==> src/rtl/oam_dma_engine.sv <==
// ---------------------------------------------------------------------------
// oam_dma_engine
// Sprite DMA engine for the NES CPU bus. A CPU write to TRIGGER_ADDR latches
// a source page and stalls the CPU. The engine then alternates READ and WRITE
// cycles to copy LEN bytes from (page << PAGE_SHIFT) into the PPU OAM port.
// An optional ALIGN cycle makes every READ land on an even (p==0) cycle.
//
// Ports:
//   CLK, RESET        clock, asynchronous active-high reset
//   ENABLE            global enable; low freezes all state and kills strobes
//   cpu_addr/wdata/we CPU bus write snoop (trigger detection)
//   abort             cancel an active transfer (ignored when IDLE)
//   bus_rdata         source read data, valid the cycle after bus_rden
//   cpu_stall, busy   high in every non-IDLE state
//   bus_addr/bus_rden DMA source read
//   dst_addr/data/wren OAM write port
//   done              one-cycle pulse after the last WRITE
// ---------------------------------------------------------------------------
module oam_dma_engine #(
    parameter int          ADDR_W       = 16,
    parameter int          DATA_W       = 8,
    parameter int          LEN          = 256,
    parameter int          PAGE_SHIFT   = 8,
    parameter int unsigned TRIGGER_ADDR = 32'h4014,
    parameter bit          ALIGN_EN     = 1'b1,
    localparam int         IDX_W        = $clog2(LEN)
) (
    input  logic              CLK,
    input  logic              RESET,
    input  logic              ENABLE,
    input  logic [ADDR_W-1:0] cpu_addr,
    input  logic [DATA_W-1:0] cpu_wdata,
    input  logic              cpu_we,
    input  logic              abort,
    input  logic [DATA_W-1:0] bus_rdata,
    output logic              cpu_stall,
    output logic              busy,
    output logic [ADDR_W-1:0] bus_addr,
    output logic              bus_rden,
    output logic [IDX_W-1:0]  dst_addr,
    output logic [DATA_W-1:0] dst_data,
    output logic              dst_wren,
    output logic              done
);

    typedef enum logic [2:0] {
        IDLE  = 3'd0,
        HALT  = 3'd1,
        ALIGN = 3'd2,
        READ  = 3'd3,
        WRITE = 3'd4
    } state_t;

    state_t            state_q, state_d;
    logic [DATA_W-1:0] page_q, page_d;
    logic [IDX_W-1:0]  idx_q, idx_d;
    logic              p_q, p_d;
    logic              done_q, done_d;

    logic              trigger;
    logic              last;
    logic [ADDR_W-1:0] base;

    assign trigger = cpu_we && (cpu_addr == ADDR_W'(TRIGGER_ADDR));
    assign last    = (idx_q == IDX_W'(LEN - 1));
    // Source base wraps modulo 2^ADDR_W; the idx add wraps the same way.
    assign base    = ADDR_W'(page_q) << PAGE_SHIFT;

    always_ff @(posedge CLK or posedge RESET) begin
        if (RESET) begin
            state_q <= IDLE;
            page_q  <= '0;
            idx_q   <= '0;
            p_q     <= 1'b0;
            done_q  <= 1'b0;
        end else begin
            state_q <= state_d;
            page_q  <= page_d;
            idx_q   <= idx_d;
            p_q     <= p_d;
            done_q  <= done_d;
        end
    end

    always_comb begin
        state_d = state_q;
        page_d  = page_q;
        idx_d   = idx_q;
        p_d     = p_q;
        done_d  = done_q;
        if (ENABLE) begin
            p_d    = ~p_q;
            done_d = 1'b0;
            case (state_q)
                IDLE: begin
                    if (trigger) begin
                        page_d  = cpu_wdata;
                        idx_d   = '0;
                        state_d = HALT;
                    end
                end
                // HALT at p==1 means the next cycle is even, so READ directly.
                HALT:  state_d = (!ALIGN_EN || p_q) ? READ : ALIGN;
                ALIGN: state_d = READ;
                READ:  state_d = WRITE;
                WRITE: begin
                    if (last) begin
                        state_d = IDLE;
                        done_d  = 1'b1;
                    end else begin
                        idx_d   = idx_q + 1'b1;
                        state_d = READ;
                    end
                end
                default: state_d = IDLE;
            endcase
            // Abort wins over completion: no done pulse on an aborted last WRITE.
            if (abort && (state_q != IDLE)) begin
                state_d = IDLE;
                idx_d   = '0;
                done_d  = 1'b0;
            end
        end
    end

    // Outputs decode the current state, so a strobe already up in the abort
    // cycle still completes; the next cycle is IDLE and strobe-free.
    always_comb begin
        busy      = (state_q != IDLE);
        cpu_stall = busy;
        bus_rden  = ENABLE && (state_q == READ);
        bus_addr  = (state_q == READ) ? (base + ADDR_W'(idx_q)) : '0;
        dst_wren  = ENABLE && (state_q == WRITE);
        dst_addr  = (state_q == WRITE) ? idx_q : '0;
        dst_data  = (state_q == WRITE) ? bus_rdata : '0;
        done      = done_q && ENABLE;
    end

endmodule

==> config.mk <==
export PLATFORM = ihp-sg13g2
export DESIGN_NAME = oam_dma_engine
export DESIGN_NICKNAME = d
export VERILOG_FILES = /design/src/rtl/oam_dma_engine.sv
export SDC_FILE = /design/constraint.sdc
export NUM_CORES = 1
export LEC_CHECK = 0
export BUFFER_PORTS_ARGS = -buffer_cell sg13g2_buf_2
export CAP_MARGIN = 0
export CORE_MARGIN = 25
export CORE_UTILIZATION = 43
export DETAILED_ROUTE_END_ITERATION = 10
export PLACE_DENSITY = 0.79
export SLEW_MARGIN = 10
export SYNTH_ARGS = -nofsm -noshare
export SYNTH_HDL_FRONTEND = slang
export SYNTH_SLANG_ARGS = --single-unit
==> constraint.sdc <==
create_clock -name CLK -period 1 [get_ports CLK]
set_input_delay 0.15 -clock CLK [delete_from_list [all_inputs] [get_ports CLK]]
set_output_delay 0.15 -clock CLK [all_outputs]
set_load 0.05 [all_outputs]
==> metrics.txt, run 1 <==
status finished with violations; failing checks setup timing; fin crit period roughly 1.2 ns; via count around 1,800; IO Count 74; Gate power share 0.469; Crit path arrival time 1.00 ns; initial DRC count between 150 and 200; flop2flop setup slack -0.11 ns; CTS H-tree lvls 2; post-DP HPWL about 6000 um; net switching power ~0.0010 W; Max Slew Vio Count 0; Global Route Usage Sum 0.0766; Core Box Area about 5400 um2; ant diodes 0; tapcell count 0; Worst-Skew Late Latency ~0.2 ns; Pleak ~120 nW; Worst Setup EP dst_addr[4]; Post-DRT Antenna Nets 0; Crit path max-delay family buffers and inverters; sequential share of the synthesized area 0.415; placed cells 275; Initial Utilization 0.459; CP startpoint state_q[2]; Fin Clk Skew between 0.009 and 0.01 ns; FF-to-FF End state_q[0]; Yosys cell types 26; largest net degree at the start of global routing 9; final WL between 9000 and 10,000 um; setup ws final -0.153 ns; first-pass GRT wire length ~13,000 um; commonest cells after routing, fill and taps aside buf_2 (53), buf_8 (42), buf_1 (42); Power, Total around 0.0032 W; clock tree sinks 21; CTS hold repair buffers 0; Worst Path Buf+Inv 3; CP required approximately 0.85 ns; share of layout cells above drive strength 1 0.497; CTS buffer count 5; synth warn 1; start of the worst register-to-register path state_q[0]; Max stage delay cell, worst path dfrbpq_1; Max Cap Viol 0; Worst Setup Start Kind flop; Row Count 19; Crit path largest cell delay 0.25 ns; area of the mapped netlist approximately 2500 um2; crit end category output port; Fin Setup TNS -6.02 ns; Reg2Reg Depth 8; HP Class in2reg; initial antenna violation count 0; Area Overhead vs Synth 78.0%; Stages on worst setup path 5; wire length on Metal2 5160 um; clk slew on worst S/H paths 0.05 ns; post-DR wirelength/cell just over 30 um; final hold slack approximately 0.14 ns; # setup viols final 56; Bufs on Longest Clock Path 2; NumNets Final around 340; clock root cell buf_4; Initial DRT Pass Iterations 4; Crit Path Category reg2out; VDD IR max between 0.01 and 0.015 V; internal power between 0.002 and 0.0025 W; number of global-route vias before repair around 1,800; final RePlAce weighted congestion slightly below 0.6; Tcrit/Tclk final 1.15; Die Span Y roughly 130 um; Hold Vio Cnt, Final 0; critical-path cell list inv_2 -> nor2_2 -> buf_1 -> and2_2 -> buf_8; Mapped Nets 204; Max Fclk 868 MHz; Port Buffer Count 73; Non-Filler Instances between 300 and 400; DR DRC count 0; WL Metal4 around 570 um; routed length on Metal3 between 3000 and 4000 um; relative slew slack 0.915; max-fanout violation count 0; Mean Syn Cell Area approximately 15 um2; cells after synthesis 167; DR vias/cell between 6 and 7; worst-path maximum fanout 5; total die area 15,900 um2; Post-Route Utilization 0.816; Clock power frac 0.128; sw frac 0.322; CTS tree done; RSZ-0062 raised after global routing yes; most common cell after layout, fill and taps aside buf_2; Worst Tran Pin Value roughly 0.21 ns; GRT overflow 0; Pwr Density between 700 and 800 nW/um2; Die Wd 126 um; register bit total from synthesis 21; sequential share of power 0.403
## worst register-to-register path, delay by kind of cell, from the launching register on
family | cells | stage delay (ns)
AND/OR/NAND/NOR | 3 | 0.35
flip-flops | 1 | 0.20
AO/OA/AOI/OAI | 1 | 0.05
multiplexers | 1 | 0.11
buffers and inverters | 3 | 0.28
## power by group through the flow
| stage | logic, W | clock network [W] | registers, W |
|---|---|---|---|
| final | 0.00150 | 0.000410 | 0.00129 |
| after global routing | 0.00159 | 0.000445 | 0.00129 |
| after CTS | 0.00133 | 0.000397 | 0.00128 |
| after detailed placement | 0.000900 | 0 | 0.00130 |
| after global placement | 0.000880 | 0 | 0.00129 |
| after floorplan | 0.000679 | 0 | 0.00130 |
## logic make-up after synthesis
group | after synthesis | share of synthesized area
multiplexers | 10 | 0.0731
flip-flops | 21 | 0.415
buffers and inverters | 20 | 0.0665
AND/OR/NAND/NOR | 85 | 0.325
AO/OA/AOI/OAI | 30 | 0.115
XOR/XNOR | 1 | 0.00585
## worst min path at each step
stage | from | to | slack (ns) | depth (start not counted)
6_report | cpu_wdata[2] | page_q[2] | 0.14 | 2
5_1_grt | cpu_wdata[7] | page_q[7] | 0.13 | 2
4_1_cts | cpu_wdata[2] | page_q[2] | 0.14 | 2
3_5_place_dp | p_q | p_q | 0.27 | 1
3_3_place_gp | p_q | p_q | 0.27 | 1
2_1_floorplan | p_q | p_q | 0.26 | 1
## metrics by stage
stage | area (um2) | setup WS, ns
floorplan | 2580 | -0.0716
global placement | 3430 | -0.122
detailed placement | 3430 | -0.152
CTS | 4310 | -0.0987
global route | 4420 | -0.198
finish | 4420 | -0.153
## final cells by class
type                    count  area, um2
clock buffers               5       72.6
clock inverters             3       16.3
fillers                   180        994
inverters                   9       50.8
multi-input cells         126       1450
flip-flops and latches     21       1030
repair buffers            138       1790
## synthesized netlist by cell type (all sizes together)
library cell	n	area share
nand2	4	0.012
buf	11	0.047
o21ai	17	0.062
nor2	8	0.023
a22oi	5	0.022
nand2b	1	0.0037
dfrbpq	21	0.41
a21oi	7	0.026
and2	36	0.13
nor2b	4	0.015
xor2	1	0.0058
and4	2	0.012
and3	1	0.0051
inv	9	0.020
nor4	3	0.022
a21o	1	0.0051
mux2	10	0.073
nand4	1	0.0044
or2	1	0.0037
nand3	8	0.029
or3	2	0.010
nor3	14	0.054
## what timing repair did
item | CTS | global route
setup endpoints to repair | 46 | 56
resized for setup | 105 | 17
pin swaps | 14 | 13
setup buffers | 14 | 7
## state kept, by name (all words and copies together), names as in the netlist
| register | cells |
|---|---|
| idx_q | 8 |
| page_q | 8 |
| state_q | 3 |
| done_q | 1 |
| p_q | 1 |
## routing by layer
layer | up-vias | GRT usage | share of wire
Metal4 | 0 | 0.00586 | 0.061
Metal1 | 857 | - | -
Metal3 | 93 | 0.104 | 0.38
Metal2 | 877 | 0.209 | 0.56
Metal5 | - | 0 | 0
Note: power is estimated with default switching activity, not from simulation.
==> run 2: changes to the inputs <==
- CORE_UTILIZATION: 43 -> 45
- clock period: 1 -> 1.26 ns (I/O delays scaled with it)
==> metrics.txt, run 2 (synthesis results as in run 1) <==
Initial Utilization 0.471 (was 0.459); Post-DRT Antenna Nets 0 (unchanged); # setup viols final 0 (was 56); Max Used Layer Metal5 (was Metal4); worst hold path depth 2 (unchanged); final RePlAce weighted congestion 0.568 (was 0.579); routed length on Metal3 2750 um (was 3490 um); GRT overflow 0 (unchanged); status finished clean (was finished with violations); largest registers idx_q x8, page_q x8, state_q x3 (unchanged); first-pass GRT wire length 10,200 um (was 13,300 um); Global Route Usage Sum 0.0601 (was 0.0766); Worst-Skew Late Latency 0.19 ns (was 0.20 ns); DR vias/cell 5.67 (was 6.05); Row Count 19 (unchanged); post-DR wirelength/cell 26.5 um (was 30.5 um); final hold slack 0.197 ns (was 0.141 ns); tapcell count 0 (unchanged); share of layout cells above drive strength 1 0.368 (was 0.497); Crit path arrival time 1.02 ns (was 1.00 ns); largest net degree at the start of global routing 9 (unchanged); Worst Tran Pin Value 0.244 ns (was 0.212 ns); Max Slew Vio Count 0 (unchanged); CTS tree done (unchanged); Hold Path End page_q[3] (was page_q[2]); RSZ-0062 raised after global routing yes (unchanged); most common cell after layout, fill and taps aside buf_2 (unchanged); Post-Route Utilization 0.655 (was 0.816); Initial DRT Pass Iterations 4 (unchanged); post-DP HPWL 5670 um (was 5930 um); HP Class in2reg (unchanged); Area Overhead vs Synth 39.2% (was 78.0%); Pleak 139 nW (was 120 nW); Hold Vio Cnt, Final 0 (unchanged); initial DRC count 93 (was 164); VDD IR max 0.00571 V (was 0.0108 V); final WL 6840 um (was 9210 um); wire length on Metal2 3870 um (was 5160 um); Max Fclk ~830 MHz; NumNets Final 294 (was 338); total die area 15,400 um2 (was 15,900 um2); Fin Clk Skew 0.00280 ns (was 0.00925 ns); WL Metal4 183 um (was 565 um); via count 1,463 (was 1,827); CP required 1.07 ns (was 0.85 ns); Port Buffer Count 73 (unchanged); flop2flop setup slack 0.13 ns (was -0.11 ns); Reg2Reg Depth 5 (was 8); start of the worst register-to-register path idx_q[7] (was state_q[0]); clock tree sinks 21 (unchanged); Tcrit/Tclk final 0.956; Hold Crit Start cpu_wdata[3] (was cpu_wdata[2]); Max Cap Viol 0 (unchanged); Core Box Area 5270 um2 (was 5410 um2); ant diodes 0 (unchanged); number of global-route vias before repair 1,471 (was 1,824); DR DRC count 0 (unchanged); Die Wd 124 um (was 126 um); fin crit period around 1.2 ns; clock root cell buf_4 (unchanged); Worst Setup Start Kind flop (unchanged); relative slew slack 0.903 (was 0.915); clk slew on worst S/H paths 0.04 ns (was 0.05 ns); Pwr Density 586 nW/um2 (was 724 nW/um2); commonest cells after routing, fill and taps aside buf_2 (52), and2_1 (35), buf_4 (31) (was buf_2 (53), buf_8 (42), buf_1 (42)); CTS H-tree lvls 2 (unchanged); max-fanout violation count 0 (unchanged); IO Count 74 (unchanged); worst-path maximum fanout 8 (was 5); Bufs on Longest Clock Path 2 (unchanged); FF-to-FF End idx_q[1] (was state_q[0]); Die Span Y 124 um (was 126 um); crit end category output port (unchanged); initial antenna violation count 0 (unchanged); CTS buffer count 5 (unchanged); Crit Path Category reg2out (unchanged)
==> run 2: area by class of cell <==
class / count / area, um2
repair buffers: 94 / 982
clock inverters: 3 / 16.3
clock buffers: 5 / 72.6
flip-flops and latches: 21 / 1030
inverters: 9 / 50.8
multi-input cells: 126 / 1300
fillers: 263 / 1820
==> run 2: power by group <==
group	internal, W	switching (W)
clock	0.000153	0.000153
sequential	0.000993	0.0000523
combinational	0.000254	0.000417
==> run 2: critical path, stage by stage, from the launching register on <==
cell and delay, ns:
dfrbpq_2 0.21, or2_2 0.16, nor2_2 0.09, buf_4 0.13, and2_1 0.10, buf_4 0.13
==> run 2: repair_timing <==
action / 4_1_cts / 5_1_grt
hold buffers: 0 / 0
setup buffers: 0 / 2
endpoints found under the setup margin: 25 / 28
resized for setup: 26 / 11
gates cloned: 0 / 0
pin swaps: 0 / 2
==> run 2: through the flow <==
step	total power [W]	cells	worst slack [ns]	setup TNS [ns]	cell area, um2
after floorplan	0.00150	167	0.0751	0	2480
final	0.00202	258	0.0549	0	3450
after detailed placement	0.00166	248	0.00662	0	3180
after global routing	0.00213	258	-0.0245	-0.132	3450
after CTS	0.00199	256	-0.0115	-0.0115	3390
after global placement	0.00165	248	0.0476	0	3180
==> run 2: worst max path at each step <==
stage,from,end,slack [ns],cells past startpoint
after floorplan,state_q[0],page_q[0],0.08,4
after global placement,cpu_addr[15],idx_q[2],0.05,7
after detailed placement,cpu_addr[15],idx_q[1],0.007,7
after CTS,state_q[1],dst_data[5],-0.01,5
after global routing,state_q[1],dst_data[5],-0.02,5
final,state_q[1],dst_data[5],0.05,5
==> run 2: routing by layer <==
| layer | vias up | global-route usage |
|---|---|---|
| Metal3 | 30 | 0.0885 |
| Metal2 | 661 | 0.160 |
| Metal5 | - | 0 |
| Metal1 | 768 | - |
| Metal4 | 4 | 0 |
